The PDK used here is ASAP7 with modified .lib files: the timing, capacitance and power values were changed, while the .lef, .gds and wire RC files are unchanged. All results below are for the modified .lib, and differ from what the original PDK gives.

--- src/rtl/serial_adder_pkg.sv ---
// Shared types and constants for the bit-serial adder.
// Optional feature macro: SERIAL_ADDER_OVF_EN (adds the signed-overflow output).
package serial_adder_pkg;

    localparam int DEFAULT_WIDTH = 8;

    typedef enum logic [1:0] {
        IDLE = 2'd0,
        RUN  = 2'd1,
        DONE = 2'd2
    } state_t;

    // Counter must be able to represent WIDTH itself, not just WIDTH-1.
    function automatic int cnt_width(input int width);
        return $clog2(width + 1);
    endfunction

endpackage

--- src/rtl/full_adder.sv ---
// One-bit full adder used as the serial adder's per-cycle arithmetic stage.
module full_adder (
    input  logic a,
    input  logic b,
    input  logic ci,
    output logic s,
    output logic co
);

    assign s  = a ^ b ^ ci;
    assign co = (a & b) | (ci & (a ^ b));

endmodule

--- src/rtl/serial_adder.sv ---
// Bit-serial adder: one result bit per cycle, LSB first, WIDTH cycles per add.
// Define SERIAL_ADDER_OVF_EN to add the two's-complement overflow output ovf.
module serial_adder
    import serial_adder_pkg::*;
#(
    parameter int WIDTH = DEFAULT_WIDTH
) (
    input  logic             clk,
    input  logic             rst_n,
    input  logic             start,
    input  logic [WIDTH-1:0] a,
    input  logic [WIDTH-1:0] b,
    input  logic             cin,
    output logic             busy,
    output logic             done,
    output logic [WIDTH-1:0] sum,
    output logic             cout
`ifdef SERIAL_ADDER_OVF_EN
    ,
    output logic             ovf
`endif
);

    localparam int            CW       = cnt_width(WIDTH);
    localparam logic [CW-1:0] LAST_BIT = CW'(WIDTH - 1);

    state_t           state_q;
    logic [WIDTH-1:0] a_q;
    logic [WIDTH-1:0] b_q;
    logic [WIDTH-1:0] sum_q;
    logic [WIDTH-1:0] sum_d;
    logic [CW-1:0]    cnt_q;
    logic             carry_q;
    logic             cout_q;
    logic             busy_q;
    logic             done_q;
    logic             fa_s;
    logic             fa_co;
`ifdef SERIAL_ADDER_OVF_EN
    logic             ovf_q;
`endif

    full_adder u_full_adder (
        .a  (a_q[0]),
        .b  (b_q[0]),
        .ci (carry_q),
        .s  (fa_s),
        .co (fa_co)
    );

    // Result enters at the MSB so that after WIDTH shifts bit 0 sits at sum_q[0].
    assign sum_d = {fa_s, sum_q[WIDTH-1:1]};

    always_ff @(posedge clk) begin
        if (!rst_n) begin
            state_q <= IDLE;
            a_q     <= '0;
            b_q     <= '0;
            sum_q   <= '0;
            cnt_q   <= '0;
            carry_q <= 1'b0;
            cout_q  <= 1'b0;
            busy_q  <= 1'b0;
            done_q  <= 1'b0;
`ifdef SERIAL_ADDER_OVF_EN
            ovf_q   <= 1'b0;
`endif
        end else begin
            case (state_q)
                IDLE: begin
                    if (start) begin
                        a_q     <= a;
                        b_q     <= b;
                        carry_q <= cin;
                        cnt_q   <= '0;
                        busy_q  <= 1'b1;
                        state_q <= RUN;
                    end
                end
                RUN: begin
                    a_q     <= a_q >> 1;
                    b_q     <= b_q >> 1;
                    sum_q   <= sum_d;
                    carry_q <= fa_co;
                    cnt_q   <= cnt_q + 1'b1;
                    if (cnt_q == LAST_BIT) begin
                        cout_q  <= fa_co;
`ifdef SERIAL_ADDER_OVF_EN
                        // carry_q here is the carry into the MSB.
                        ovf_q   <= carry_q ^ fa_co;
`endif
                        busy_q  <= 1'b0;
                        done_q  <= 1'b1;
                        state_q <= DONE;
                    end
                end
                DONE: begin
                    done_q  <= 1'b0;
                    state_q <= IDLE;
                end
                default: begin
                    busy_q  <= 1'b0;
                    done_q  <= 1'b0;
                    state_q <= IDLE;
                end
            endcase
        end
    end

    assign busy = busy_q;
    assign done = done_q;
    assign sum  = sum_q;
    assign cout = cout_q;
`ifdef SERIAL_ADDER_OVF_EN
    assign ovf  = ovf_q;
`endif

endmodule

--- config.mk ---
export PLATFORM = asap7
export DESIGN_NAME = serial_adder
export DESIGN_NICKNAME = d
export VERILOG_FILES = /design/src/rtl/serial_adder_pkg.sv /design/src/rtl/full_adder.sv /design/src/rtl/serial_adder.sv
export SDC_FILE = /design/constraint.sdc
export NUM_CORES = 1
export LEC_CHECK = 0
export BC_NLDM_LIB_FILES = /design/modified/asap7sc7p5t_AO_RVT_FF_nldm_211120.lib /design/modified/asap7sc7p5t_INVBUF_RVT_FF_nldm_220122.lib /design/modified/asap7sc7p5t_OA_RVT_FF_nldm_211120.lib /design/modified/asap7sc7p5t_SIMPLE_RVT_FF_nldm_211120.lib /design/modified/asap7sc7p5t_SEQ_RVT_FF_nldm_220123.lib
export BUFFER_PORTS_ARGS = -buffer_cell BUFx2_ASAP7_75t_R
export CORE_UTILIZATION = 50
export CORNER = BC
export DETAILED_ROUTE_END_ITERATION = 7
export GPL_ROUTABILITY_DRIVEN = 0
export GPL_TIMING_DRIVEN = 0
export PLACE_DENSITY = 0.82
export SYNTH_ARGS = -nofsm -noshare
export SYNTH_HDL_FRONTEND = slang
export SYNTH_SLANG_ARGS = --single-unit
--- constraint.sdc ---
# times in ps, capacitances in fF
create_clock -name clk -period 330 [get_ports clk]
set_input_delay 66 -clock clk [delete_from_list [all_inputs] [get_ports clk]]
set_output_delay 66 -clock clk [all_outputs]
set_load 10 [all_outputs]
--- asap7_excerpts/config.mk ---
# Some lines of asap7/config.mk
# A value set with ?= is a default, which the design's own settings replace.
export DONT_USE_CELLS          = *x1p*_ASAP7* *xp*_ASAP7*
export DONT_USE_CELLS          += SDF* ICG*
export IO_PLACER_H             ?= M4
export IO_PLACER_V             ?= M5
export MIN_ROUTING_LAYER       ?= M2
export MIN_CLK_ROUTING_LAYER   ?= M4
export MAX_ROUTING_LAYER       ?= M7
--- asap7_excerpts/tech.lef ---
# Some lines of asap7/lef/asap7_tech_1x_201209.lef
LAYER M2
  TYPE ROUTING ;
  DIRECTION HORIZONTAL ;
  WIDTH 0.018 ;
  PITCH 0.045 0.036 ;
END M2
LAYER M3
  TYPE ROUTING ;
  DIRECTION VERTICAL ;
  PITCH 0.036 ;
  WIDTH 0.018 ;
END M3
LAYER M4
  TYPE ROUTING ;
  DIRECTION HORIZONTAL ;
  PITCH 0.048 ;
  WIDTH 0.024 ;
END M4
LAYER M5
  TYPE ROUTING ;
  DIRECTION VERTICAL ;
  PITCH 0.048 ;
  WIDTH 0.024 ;
END M5
LAYER M6
  TYPE ROUTING ;
  DIRECTION HORIZONTAL ;
  PITCH 0.064 ;
  WIDTH 0.032 ;
END M6
LAYER M7
  TYPE ROUTING ;
  DIRECTION VERTICAL ;
  PITCH 0.064 ;
  WIDTH 0.032 ;
  TYPE ROUTING ;
  DIRECTION VERTICAL ;
END M7
# Some lines of asap7/lef/asap7sc7p5t_28_R_1x_220121a.lef
SITE asap7sc7p5t
  CLASS CORE ;
  SIZE 0.054 BY 0.270 ;
END asap7sc7p5t
--- asap7_excerpts/setRC.tcl ---
# Some lines of asap7/setRC.tcl
# kohm/um and fF/um, for estimates until the routed wires are extracted.
set_layer_rc -layer M2 -resistance 4.62311E-02 -capacitance 1.84542E-01
set_layer_rc -layer M3 -resistance 3.63251E-02 -capacitance 1.53955E-01
set_layer_rc -layer M4 -resistance 2.03083E-02 -capacitance 1.89434E-01
set_layer_rc -layer M5 -resistance 1.93005E-02 -capacitance 1.71593E-01
set_layer_rc -layer M6 -resistance 1.18619E-02 -capacitance 1.76146E-01
set_layer_rc -layer M7 -resistance 1.25311E-02 -capacitance 1.47030E-01
set_wire_rc -signal -resistance 3.23151E-02 -capacitance 1.73323E-01
set_wire_rc -clock -resistance 5.13971E-02 -capacitance 1.44549E-01
--- asap7_excerpts/modified/cells.lib ---
/* Modified .lib (not the original ASAP7 values) */
/* An excerpt, not the whole library; the values are the modified ones that the flow read. Cells:
   for some kinds of gate, the type with the most total area after synthesis of run 1. Some cells of
   the worst setup path after synthesis of run 1 are included. Delay tables are given for some arcs
   of that path, cut to the rows and columns near its slews and loads. Further tables are examples,
   with their first few index points only. All files have the units and conditions of the first.
   Other cells, attributes and tables are omitted. */
/* /design/modified/asap7sc7p5t_AO_RVT_FF_nldm_211120.lib (modified) */
library (asap7sc7p5t_AO_RVT_FF_nldm_211120) {
  delay_model : table_lookup;
  capacitive_load_unit (1,ff);
  leakage_power_unit : "1pW";
  time_unit : "1ps";
  voltage_unit : "1V";
  nom_voltage : 0.77;
  lu_table_template (delay_template_7x7_x1) {
    variable_1 : input_net_transition;
    variable_2 : total_output_net_capacitance;
  }
  power_lut_template (power_template_7x7_x1) {
    variable_1 : input_transition_time;
    variable_2 : total_output_net_capacitance;
  }
  cell (AOI221x1_ASAP7_75t_R) {
    area : 0.20412;
    leakage_power () {
      value : 102.819;
    }
    pin (Y) {
      direction : output;
      function : "(!A1 * !B1 * !C) + (!A1 * !B2 * !C) + (!A2 * !B1 * !C) + (!A2 * !B2 * !C)";
      timing () {
        related_pin : "A1";
        timing_sense : negative_unate;
        timing_type : combinational;
        cell_rise (delay_template_7x7_x1) {
          index_1 ("5, 10, 20");
          index_2 ("0.72, 1.44, 2.88");
          values ( \
            "20.2205, 25.7258, 36.5537", \
            "22.2332, 27.8081, 38.6821", \
            "25.3212, 31.3021, 42.3574" \
          );
        }
      }
      internal_power () {
        related_pin : "C";
        when : "(!A1 * !A2 * !B1 * !B2)";
        rise_power (power_template_7x7_x1) {
          index_1 ("5, 10, 20");
          index_2 ("0.72, 1.44, 2.88");
          values ( \
            "0.228449, 0.231233, 0.233641", \
            "0.222867, 0.225746, 0.22709", \
            "0.222178, 0.224302, 0.226766" \
          );
        }
      }
    }
    pin (A1) {
      direction : input;
      capacitance : 1.38544;
    }
    pin (A2) {
      direction : input;
      capacitance : 1.32019;
    }
    pin (B1) {
      direction : input;
      capacitance : 1.38884;
    }
    pin (B2) {
      direction : input;
      capacitance : 1.33082;
    }
    pin (C) {
      direction : input;
      capacitance : 1.35374;
    }
  }
}
/* /design/modified/asap7sc7p5t_INVBUF_RVT_FF_nldm_220122.lib (modified) */
library (asap7sc7p5t_INVBUF_RVT_FF_nldm_211120) {
  lu_table_template (delay_template_7x7_x1) {
    variable_1 : input_net_transition;
    variable_2 : total_output_net_capacitance;
  }
  cell (BUFx2_ASAP7_75t_R) {
    area : 0.0729;
    leakage_power () {
      value : 188.744;
    }
    pin (Y) {
      direction : output;
      function : "A";
      timing () {
        related_pin : "A";
        timing_sense : positive_unate;
        timing_type : combinational;
        cell_rise (delay_template_7x7_x1) {
          index_1 ("5, 10, 20");
          index_2 ("1.44, 2.88, 5.76");
          values ( \
            "14.373, 16.9633, 21.5565", \
            "16.1, 18.6837, 23.2798", \
            "19.1606, 21.7282, 26.3126" \
          );
        }
      }
    }
    pin (A) {
      direction : input;
      capacitance : 0.536649;
    }
  }
  cell (INVx1_ASAP7_75t_R) {
    area : 0.04374;
    leakage_power () {
      value : 61.6446;
    }
    pin (Y) {
      direction : output;
      function : "!A";
    }
    pin (A) {
      direction : input;
      capacitance : 0.977714;
    }
  }
  cell (INVx3_ASAP7_75t_R) {
    area : 0.0729;
    pin (Y) {
      direction : output;
      function : "!A";
      timing () {
        related_pin : "A";
        timing_sense : negative_unate;
        timing_type : combinational;
        cell_fall (delay_template_7x7_x1) {
          index_1 ("40, 80, 160");
          index_2 ("2.88, 5.76, 11.52, 23.04");
          values ( \
            "16.1875, 23.186, 33.8768, 50.202", \
            "20.2427, 29.6138, 43.9098, 65.393", \
            "24.7031, 37.0968, 56.3803, 85.3771" \
          );
        }
      }
    }
    pin (A) {
      direction : input;
      capacitance : 2.80201;
    }
  }
}
/* /design/modified/asap7sc7p5t_OA_RVT_FF_nldm_211120.lib (modified) */
library (asap7sc7p5t_OA_RVT_FF_nldm_211120) {
  lu_table_template (delay_template_7x7_x1) {
    variable_1 : input_net_transition;
    variable_2 : total_output_net_capacitance;
  }
  power_lut_template (power_template_7x7_x1) {
    variable_1 : input_transition_time;
    variable_2 : total_output_net_capacitance;
  }
  cell (OA21x2_ASAP7_75t_R) {
    area : 0.10206;
    leakage_power () {
      value : 201.268;
    }
    pin (Y) {
      direction : output;
      function : "(A1 * B) + (A2 * B)";
      timing () {
        related_pin : "A1";
        timing_sense : positive_unate;
        timing_type : combinational;
        cell_rise (delay_template_7x7_x1) {
          index_1 ("80, 160, 320");
          index_2 ("1.44, 2.88, 5.76");
          values ( \
            "56.4765, 61.4658, 69.7781", \
            "69.8567, 75.2588, 83.8567", \
            "86.7282, 92.917, 102.238" \
          );
        }
      }
      timing () {
        related_pin : "A2";
        timing_sense : positive_unate;
        timing_type : combinational;
        cell_rise (delay_template_7x7_x1) {
          index_1 ("10, 20");
          index_2 ("1.44, 2.88, 5.76");
          values ( \
            "31.5259, 36.35, 44.6456", \
            "36.7057, 41.5173, 49.8167" \
          );
        }
      }
      internal_power () {
        related_pin : "B";
        when : "(!A1 * A2)";
        rise_power (power_template_7x7_x1) {
          index_1 ("5, 10, 20");
          index_2 ("1.44, 2.88, 5.76");
          values ( \
            "0.163614, 0.171186, 0.179623", \
            "0.159168, 0.166237, 0.175123", \
            "0.155584, 0.160643, 0.163759" \
          );
        }
      }
    }
    pin (A1) {
      direction : input;
      capacitance : 0.711111;
    }
    pin (A2) {
      direction : input;
      capacitance : 0.745763;
    }
    pin (B) {
      direction : input;
      capacitance : 0.731769;
    }
  }
  cell (OAI21x1_ASAP7_75t_R) {
    area : 0.11664;
    pin (Y) {
      direction : output;
      function : "(!A1 * !A2) + (!B)";
      timing () {
        related_pin : "A1";
        timing_sense : negative_unate;
        timing_type : combinational;
        cell_rise (delay_template_7x7_x1) {
          index_1 ("20, 40, 80");
          index_2 ("5.76, 11.52");
          values ( \
            "48.1344, 75.78", \
            "60.4789, 88.247", \
            "79.0172, 112.053" \
          );
        }
      }
    }
    pin (A1) {
      direction : input;
      capacitance : 1.42509;
    }
    pin (A2) {
      direction : input;
      capacitance : 1.24076;
    }
    pin (B) {
      direction : input;
      capacitance : 1.58572;
    }
  }
}
/* /design/modified/asap7sc7p5t_SIMPLE_RVT_FF_nldm_211120.lib (modified) */
library (asap7sc7p5t_SIMPLE_RVT_FF_nldm_250407) {
  lu_table_template (delay_template_7x7) {
    variable_1 : input_net_transition;
    variable_2 : total_output_net_capacitance;
  }
  cell (AND2x2_ASAP7_75t_R) {
    area : 0.08748;
    cell_leakage_power : 118.806;
    leakage_power () {
      value : 118.806;
    }
    pin (Y) {
      direction : output;
      function : "(A * B)";
      timing () {
        related_pin : "A";
        timing_sense : positive_unate;
        timing_type : combinational;
        cell_rise (delay_template_7x7) {
          index_1 ("5, 10");
          index_2 ("1.44, 2.88, 5.76");
          values ( \
            "16.1258, 18.887, 23.6501", \
            "17.2021, 19.9607, 24.7176" \
          );
        }
      }
    }
    pin (A) {
      direction : input;
      capacitance : 0.74084;
    }
    pin (B) {
      direction : input;
      capacitance : 0.755884;
    }
  }
  cell (FAx1_ASAP7_75t_R) {
    area : 0.20412;
    cell_leakage_power : 218.145;
    leakage_power () {
      value : 218.145;
    }
    pin (CON) {
      direction : output;
      function : "(!A * !B) + (!A * !CI) + (!B * !CI)";
      timing () {
        related_pin : "A";
        timing_sense : negative_unate;
        timing_type : combinational;
        cell_rise (delay_template_7x7) {
          index_1 ("5, 10");
          index_2 ("0.72, 1.44");
          values ( \
            "15.4507, 19.6086", \
            "16.9404, 21.1123" \
          );
        }
      }
    }
    pin (SN) {
      direction : output;
      function : "(A * B * !CI) + (A * !B * CI) + (!A * B * CI) + (!A * !B * !CI)";
    }
    pin (A) {
      direction : input;
      capacitance : 2.738;
    }
    pin (B) {
      direction : input;
      capacitance : 3.00425;
    }
    pin (CI) {
      direction : input;
      capacitance : 2.21273;
    }
  }
  cell (NAND2x1_ASAP7_75t_R) {
    area : 0.08748;
    cell_leakage_power : 150.427;
    leakage_power () {
      value : 150.427;
    }
    pin (Y) {
      direction : output;
      function : "(!A) + (!B)";
      timing () {
        related_pin : "A";
        timing_sense : negative_unate;
        timing_type : combinational;
        cell_rise (delay_template_7x7) {
          index_1 ("5, 10");
          index_2 ("0.72, 1.44, 2.88");
          values ( \
            "8.91818, 11.2208, 15.6967", \
            "10.8031, 13.1194, 17.6258" \
          );
        }
      }
    }
    pin (A) {
      direction : input;
      capacitance : 1.19767;
    }
    pin (B) {
      direction : input;
      capacitance : 1.19941;
    }
  }
  cell (NOR2x1_ASAP7_75t_R) {
    area : 0.08748;
    cell_leakage_power : 84.4061;
    leakage_power () {
      value : 84.4061;
    }
    pin (Y) {
      direction : output;
      function : "(!A * !B)";
      timing () {
        related_pin : "A";
        timing_sense : negative_unate;
        timing_type : combinational;
        cell_rise (delay_template_7x7) {
          index_1 ("5, 10");
          index_2 ("0.72, 1.44");
          values ( \
            "14.0034, 17.9022", \
            "16.5188, 20.542" \
          );
        }
      }
    }
    pin (A) {
      direction : input;
      capacitance : 1.27464;
    }
    pin (B) {
      direction : input;
      capacitance : 1.2919;
    }
  }
  cell (OR3x1_ASAP7_75t_R) {
    area : 0.08748;
    cell_leakage_power : 94.6487;
    leakage_power () {
      value : 94.6487;
    }
    pin (Y) {
      direction : output;
      function : "(A) + (B) + (C)";
      timing () {
        related_pin : "A";
        timing_sense : positive_unate;
        timing_type : combinational;
        cell_rise (delay_template_7x7) {
          index_1 ("5, 10");
          index_2 ("0.72, 1.44, 2.88");
          values ( \
            "19.9711, 24.1322, 31.9316", \
            "22.7844, 26.9508, 34.7652" \
          );
        }
      }
    }
    pin (A) {
      direction : input;
      capacitance : 0.634084;
    }
    pin (B) {
      direction : input;
      capacitance : 0.594791;
    }
    pin (C) {
      direction : input;
      capacitance : 0.62688;
    }
  }
}
/* /design/modified/asap7sc7p5t_SEQ_RVT_FF_nldm_220123.lib (modified) */
library (asap7sc7p5t_SEQ_RVT_FF_nldm_220123) {
  lu_table_template (delay_template_7x7) {
    variable_1 : input_net_transition;
    variable_2 : total_output_net_capacitance;
  }
  power_lut_template (passive_power_template_7x1) {
    variable_1 : input_transition_time;
  }
  cell (DFFHQNx1_ASAP7_75t_R) {
    area : 0.2916;
    leakage_power () {
      value : 293.861;
    }
    pin (QN) {
      direction : output;
      function : "IQN";
      timing () {
        related_pin : "CLK";
        timing_sense : non_unate;
        timing_type : rising_edge;
        cell_rise (delay_template_7x7) {
          index_1 ("5, 10");
          index_2 ("5.76, 11.52");
          values ( \
            "63.5289, 83.1576", \
            "65.4474, 85.0923" \
          );
        }
      }
    }
    pin (CLK) {
      direction : input;
      capacitance : 0.595091;
      internal_power () {
        when : "(!D * !QN)";
        fall_power (passive_power_template_7x1) {
          index_1 ("5, 10");
          values ( \
            "0.364969, 0.362023" \
          );
        }
      }
    }
    pin (D) {
      direction : input;
      capacitance : 0.708339;
    }
    ff (IQN,IQNN) {
      clocked_on : "CLK";
      next_state : "!D";
    }
  }
}
Results with the modified .lib:
The excerpt's cells in the synthesized netlist of run 1

Cells by type:

| library cell                 | number | total area (um^2) |
|---|---|---|
| DFFHQNx1                     | 34     | 9.914 |
| AOI221x1                     | 13     | 2.654 |
| OA21x2                       | 19     | 1.939 |
| NAND2x1                      | 15     | 1.312 |
| INVx1                        | 25     | 1.094 |
| BUFx2                        | 10     | 0.729 |
| AND2x2                       | 4      | 0.350 |
| OAI21x1                      | 3      | 0.350 |
| NOR2x1                       | 3      | 0.262 |
| FAx1                         | 1      | 0.204 |
| OR3x1                        | 2      | 0.175 |
| INVx3                        | 1      | 0.073 |
| types not in the excerpt (9) | 39     | 4.068 |
| total                        | 169    | 23.124 |

Cell delays on the worst setup path before layout of run 1

No wires, ideal clock.

Path type: reg-to-reg
Clock arrival at the launching flip-flop: 0.0 ps

Arc by arc:

| library cell | pins      | edge in and out | input transition (ps) | load (fF) | arc delay (ps) | output arrival (ps) |
|---|---|---|---|---|---|---|
| DFFHQNx1     | CLK to QN | rise to rise    | 0.0                   | 6.33      | 63.5           | 63.5 |
| INVx3        | A to Y    | rise to fall    | 55.6                  | 5.93      | 26.0           | 89.6 |
| OAI21x1      | A1 to Y   | fall to rise    | 33.2                  | 8.49      | 69.4           | 159.0 |
| OA21x2       | A1 to Y   | rise to rise    | 108.4                 | 0.75      | 58.8           | 217.8 |
| OA21x2       | A2 to Y   | rise to rise    | 17.7                  | 0.71      | 33.1           | 250.9 |

Data arrival time: 250.9 ps
Data required time: 312.4 ps
Slack: 61.6 ps

Results with the modified .lib:
==> results of run 1 <==
[through the flow]
stage	hold WS [ps]	cell area (um^2)	util
3_3_place_gp	70.72	26.71	0.6107
6_report	56.43	27.22	0.6223
5_1_grt	55.63	27.22	0.6223
2_1_floorplan	68.84	23.12	-
4_1_cts	56.47	27.22	0.6223
3_5_place_dp	71.09	26.71	0.6107
[path summary, 6_finish.rpt]
kind	slack, ps	start	depth (start not counted)	end
worst max register to register	39	state_q[0]	4	cnt_q[3]
worst min-delay path	56	a[6]	3	a_q[6]
worst min register to register	72	b_q[3]	1	b_q[3]
worst max-delay path	39	state_q[0]	4	cnt_q[3]
[kinds of logic after synthesis]
group,share of synthesized area
AOI/OAI and AO/OA,0.3550
adders and majority gates,0.008827
buffers and inverters,0.09584
DFF,0.4288
and+or+nand+nor,0.1116
[power by group]
| group | internal [mW] | switching [mW] | leakage (nW) | total (mW) |
|---|---|---|---|---|
| Sequential | 0.0837 | 0.00859 | 10.7 | 0.0923 |
| Clock | 0.0258 | 0.0545 | 0.755 | 0.0803 |
| Combinational | 0.0253 | 0.0476 | 16.3 | 0.0729 |
[layout by cell type (no fill, tap or decap), drive strengths merged]
master	instances
AND2	4
AND3	2
AND5	1
AO21	13
AO22	2
AOI221	13
BUF	49
DFFHQN	34
FA	1
INV	26
NAND2	15
NOR2	3
OA21	19
OA211	16
OAI21	3
OR2	1
OR3	2
OR4	1
[routing by layer]
metal | up-vias | share of wire
M7 | - | 0
M6 | 0 | 0
M5 | 0 | 0.066
M4 | 31 | 0.075
M3 | 80 | 0.50
M2 | 866 | 0.35
M1 | 656 | -
[area by class of cell]
cell class                 instances  area share
buffer                            13     0.03856
clock buffer                       6     0.01875
inverter                          26     0.04285
multi-input combinational         96      0.4039
sequential                        34      0.3642
tap                               48     0.05142
timing repair buffer              30     0.08034
[flip-flops by register name, summed over array words and instances (netlist names)]
name and count:
b_q 8, busy 1, carry_q 1, cout 1
state_q 2, done 1, sum 8, cnt_q 4
a_q 8
[critical path, delay by kind of cell (launching register included)]
family | cells | cell delay, ps
compound gates | 3 | 176
buf+inv | 1 | 29
flops | 1 | 75
==> flow_metrics.env, run 1 <==
export IMPL_num_io_pins=31
export IMPL_cp_slowest_cell="OAI21x1"
export IMPL_holdBufCountCts=0
export IMPL_crit_path_start_kind="flop"
export IMPL_clockBufferDepth=2
export IMPL_relSlewSlack=0.6000
export IMPL_finalWirelength_um=424
export IMPL_grt_max_degree=11
export IMPL_fin_skew_ps=3.087
export IMPL_fin_ws_ps=38.72
export IMPL_p_leak_nw=27.81
export IMPL_finalPower_uw=245.6
export IMPL_die_area_um2=77.44
export IMPL_cts_num_sinks=34
export IMPL_routedWlPerCell_um=1.676
export IMPL_synth_area_um2=23.12
export IMPL_synthTopCellsByCount="DFFHQNx1 (34), INVx1 (25), OA21x2 (19), OA211x2 (16), NAND2x1 (15)"
export IMPL_final_nets=227
export IMPL_synth_cell_types=21
export IMPL_grt_pass1_wl_um=714
export IMPL_synth_top_flop_cell="DFFHQNx1"
export IMPL_yosysMostFrequentCell="DFFHQNx1"
export IMPL_critPathMostFrequentCell="OA21x2"
export IMPL_area_growth_pct=17.72
export IMPL_yosysWarningCount=1
export IMPL_cp_arrival_ps=325
export IMPL_end_kind="flop"
export IMPL_synth_top_area_share=0.4288
export IMPL_n_antenna_cell=0
export IMPL_core_um2=43.74
export IMPL_num_rows=24
export IMPL_num_vias=1633
export IMPL_hold_viol=0
export IMPL_fin_cells=253
export IMPL_first_pass_iters=3
export IMPL_place_inst=247
export IMPL_hpwl_um=321.8
export IMPL_drive_above_1_share=0.4390
export IMPL_cts_tree="done"
export IMPL_grt_setup_unrepaired="false"
export IMPL_wl_m2_um=149
export IMPL_syn_avg_cell_area_um2=0.1368
export IMPL_status="finished, final reports clean"
export IMPL_synth_top_cell_by_area="DFFHQNx1"
export IMPL_start_util=0.5287
export IMPL_gr_usage_m3=0.1480
export IMPL_chipHeight_um=8.800
export IMPL_dr_wl_m3_um=212
export IMPL_port_buffers=30
export IMPL_drc=0
export IMPL_async_flop_share=0
export IMPL_maxCapViolCount=0
export IMPL_use_m4=0.03003
export IMPL_viasPerCell=6.455
export IMPL_worstPathRequired_ps=363
export IMPL_max_stage_delay_ps=80
export IMPL_ctsResizeCount=0
export IMPL_fillers=237
export IMPL_path_class="reg -> reg"
export IMPL_cts_buffers=5
export IMPL_chipWidth_um=8.800
export IMPL_clk_latency_ps=43
export IMPL_power_density_nw_per_um2=9022
export IMPL_finalCritPeriodShare=0.8827
export IMPL_ir_worst_vdd_mv=1.619
export IMPL_final_max_slew_viol_count=0
export IMPL_setup_violations=0
export IMPL_tightest_slew_ps=128.0
export IMPL_dpl_worst_slack_ps=39.35
export IMPL_cts_setup_buffers=0
export IMPL_busiest_layer="M3"
export IMPL_netlist_instances=169
export IMPL_critPathMaxFanout=9
export IMPL_fmax_mhz=3433
export IMPL_drtIter0Drc=9
export IMPL_grt_pass1_vias=1694
export IMPL_h_tree_depth=2
export IMPL_worstHoldPathType="in -> reg"
export IMPL_multi_input_comb_area_um2=10.99
export IMPL_seqCellArea_um2=9.914
export IMPL_timing_final_crit_period_ps=291.3
export IMPL_gr_total_overflow=0
export IMPL_wl_m4_um=32
export IMPL_ant_nets=0
export IMPL_use_m2=0.1442
export IMPL_final_setup_tns_ps=0
export IMPL_synth_area_top_cells="DFFHQNx1 (43%), AOI221x1 (11%), OA21x2 (8.4%)"
export IMPL_ys_ff_latch=34
export IMPL_seq_area_frac_synth=0.4288
export IMPL_syn_nets=190
export IMPL_cts_root_buf="BUFx2"
export IMPL_track_usage=0.07288
export IMPL_cp_cell_sequence="INVx3, OAI21x1, OA21x2, OA21x2"
export IMPL_path_clk_slew_ps=27
Power figures use the tool's default switching activity.
==> run 2: changes to the inputs <==
Settings changed: CELL_PAD_IN_SITES_DETAIL_PLACEMENT from default to 1, CELL_PAD_IN_SITES_GLOBAL_PLACEMENT from default to 2, CORE_UTILIZATION 50 to 36, PLACE_DENSITY 0.82 to 0.87.
Results with the modified .lib:
==> run 2 against run 1 <==
Effect of this change: final cell count up 4.7%; largest power group is now the clock network; worst hold slack got worse by 1.0 ps; critical path type unchanged; clock-buffer cell count up 2.
==> flow_metrics.env, run 2 (synthesis gave the netlist of run 1 again) <==
export IMPL_status="finished, final reports clean"
export IMPL_crit_buf_inv=1
export IMPL_final_common_cell="BUFx2"
export IMPL_final_max_slew_viol_count=0
export IMPL_cts_buffers=5
export IMPL_r2r_cells=4
export IMPL_h_tree_depth=2
export IMPL_crit_family="compound AO/OA/AOI/OAI gates"
export IMPL_r2r_start="state_q[0]"
export IMPL_hpwl_um=326.2
export IMPL_die_area_um2=100.3
export IMPL_routedWlPerCell_um=1.634
export IMPL_setup_violations=0
export IMPL_critPathMaxFanout=9
export IMPL_cts_root_buf="BUFx2"
export IMPL_cp_cell_sequence="INVx3, OAI21x1, OA21x2, OA21x2"
export IMPL_crit_path_start_kind="flop"
export IMPL_grt_max_degree=11
export IMPL_timing_final_crit_period_ps=300.6
export IMPL_finalWirelength_um=433
export IMPL_grt_setup_unrepaired="false"
export IMPL_ir_worst_vdd_mv=2.268
export IMPL_path_class="reg -> reg"
export IMPL_num_io_pins=31
export IMPL_start_util=0.3720
export IMPL_num_rows=29
export IMPL_fmax_mhz=3326
export IMPL_finalCritPeriodShare=0.9111
export IMPL_area_growth_pct=20.24
export IMPL_cts_setup_buffers=0
export IMPL_n_antenna_cell=0
export IMPL_maxCapViolCount=0
export IMPL_grt_pass1_wl_um=711
export IMPL_cp_arrival_ps=332
export IMPL_fillers=409
export IMPL_final_nets=227
export IMPL_final_setup_tns_ps=0
export IMPL_clk_latency_ps=43
export IMPL_core_um2=62.15
export IMPL_hold_depth=3
export IMPL_worstPathRequired_ps=361
export IMPL_hp_start="b[3]"
export IMPL_viasPerCell=6.079
export IMPL_holdBufCountCts=0
export IMPL_path_clk_slew_ps=29
export IMPL_relSlewSlack=0.5698
export IMPL_grt_pass1_vias=1616
export IMPL_chipHeight_um=10.01
export IMPL_cts_num_sinks=34
export IMPL_drc=0
export IMPL_critPathMostFrequentCell="OA21x2"
export IMPL_cts_tree="done"
export IMPL_power_density_nw_per_um2=9579
export IMPL_max_stage_delay_ps=84
export IMPL_holdPathEnd="b_q[3]"
export IMPL_cp_slowest_cell="OAI21x1"
export IMPL_r2r_end="cnt_q[3]"
export IMPL_fin_cells=265
export IMPL_r2r_slack_ps=29
export IMPL_end_kind="flop"
export IMPL_hold_viol=0
export IMPL_drive_above_1_share=0.4444
export IMPL_ant_nets=0
export IMPL_num_vias=1611
export IMPL_place_inst=257
export IMPL_tightest_slew_ps=137.7
export IMPL_first_pass_iters=3
export IMPL_port_buffers=30
export IMPL_fin_skew_ps=3.320
export IMPL_chipWidth_um=10.01
export IMPL_worstHoldPathType="in -> reg"
export IMPL_final_cell_mix="BUFx2 (45), DFFHQNx1 (34), INVx1 (25)"
export IMPL_drtIter0Drc=23
export IMPL_cp_depth=4
export IMPL_p_leak_nw=28.38
export IMPL_ctsResizeCount=0
export IMPL_gr_total_overflow=0
export IMPL_clockBufferDepth=2
export IMPL_track_usage=0.05598
-- run 2: cell count changes in the layout (fill, tap and decap cells not counted) --
cell    previous run  this run
BUFx6f             2         4
-- run 2: through the flow --
stage	instance area, um^2	setup slack [ps]	hold slack (ps)	util	total power [mW]
floorplan	23.12	61.56	68.84	-	0.1541
global placement	27.00	35.91	70.68	0.4344	0.1679
detailed placement	27.00	36.80	70.87	0.4344	0.1685
CTS	27.80	32.92	54.33	0.4473	0.2697
global route	27.80	22.70	53.90	0.4473	0.2775
finish	27.80	29.35	55.39	0.4473	0.2663
-- run 2: layer usage --
| metal | global-route usage | wire (um) |
|---|---|---|
| M2 | 0.1179 | 183 |
| M3 | 0.1106 | 202 |
| M4 | 0.03020 | 37 |
| M5 | 0.01362 | 9 |
| M6 | 0 | 0 |
| M7 | 0 | 0 |
-- run 2: how the worst max path moves through the flow --
stage                from        to  slack (ps)
6_report       state_q[0]  cnt_q[3]          29
5_1_grt        state_q[0]  cnt_q[3]          23
4_1_cts        state_q[0]  cnt_q[3]          33
3_5_place_dp   state_q[0]  cnt_q[3]          37
3_3_place_gp   state_q[0]  cnt_q[3]          36
2_1_floorplan  state_q[0]  cnt_q[3]          62
-- run 2: final cells by class --
type / instances / area (um^2) / area share
Multi-Input combinational cell: 96 / 10.99 / 0.3954
Sequential cell: 34 / 9.914 / 0.3566
Timing Repair Buffer: 30 / 2.187 / 0.07866
Tap cell: 58 / 1.691 / 0.06083
Inverter: 26 / 1.166 / 0.04195
Buffer: 13 / 1.050 / 0.03776
Clock buffer: 8 / 0.8019 / 0.02884
-- run 2: report_power, final --
part	internal, mW	total [mW]	switching (mW)
Clock	0.0432	0.101	0.0581
Combinational	0.0253	0.0728	0.0475
Sequential	0.0838	0.0922	0.00840
-- run 2: worst reg2reg max path, stage delays in order (launching register included) --
cell and delay [ps]:
DFFHQNx1 75, INVx3 30, OAI21x1 84, OA21x2 65, OA21x2 35
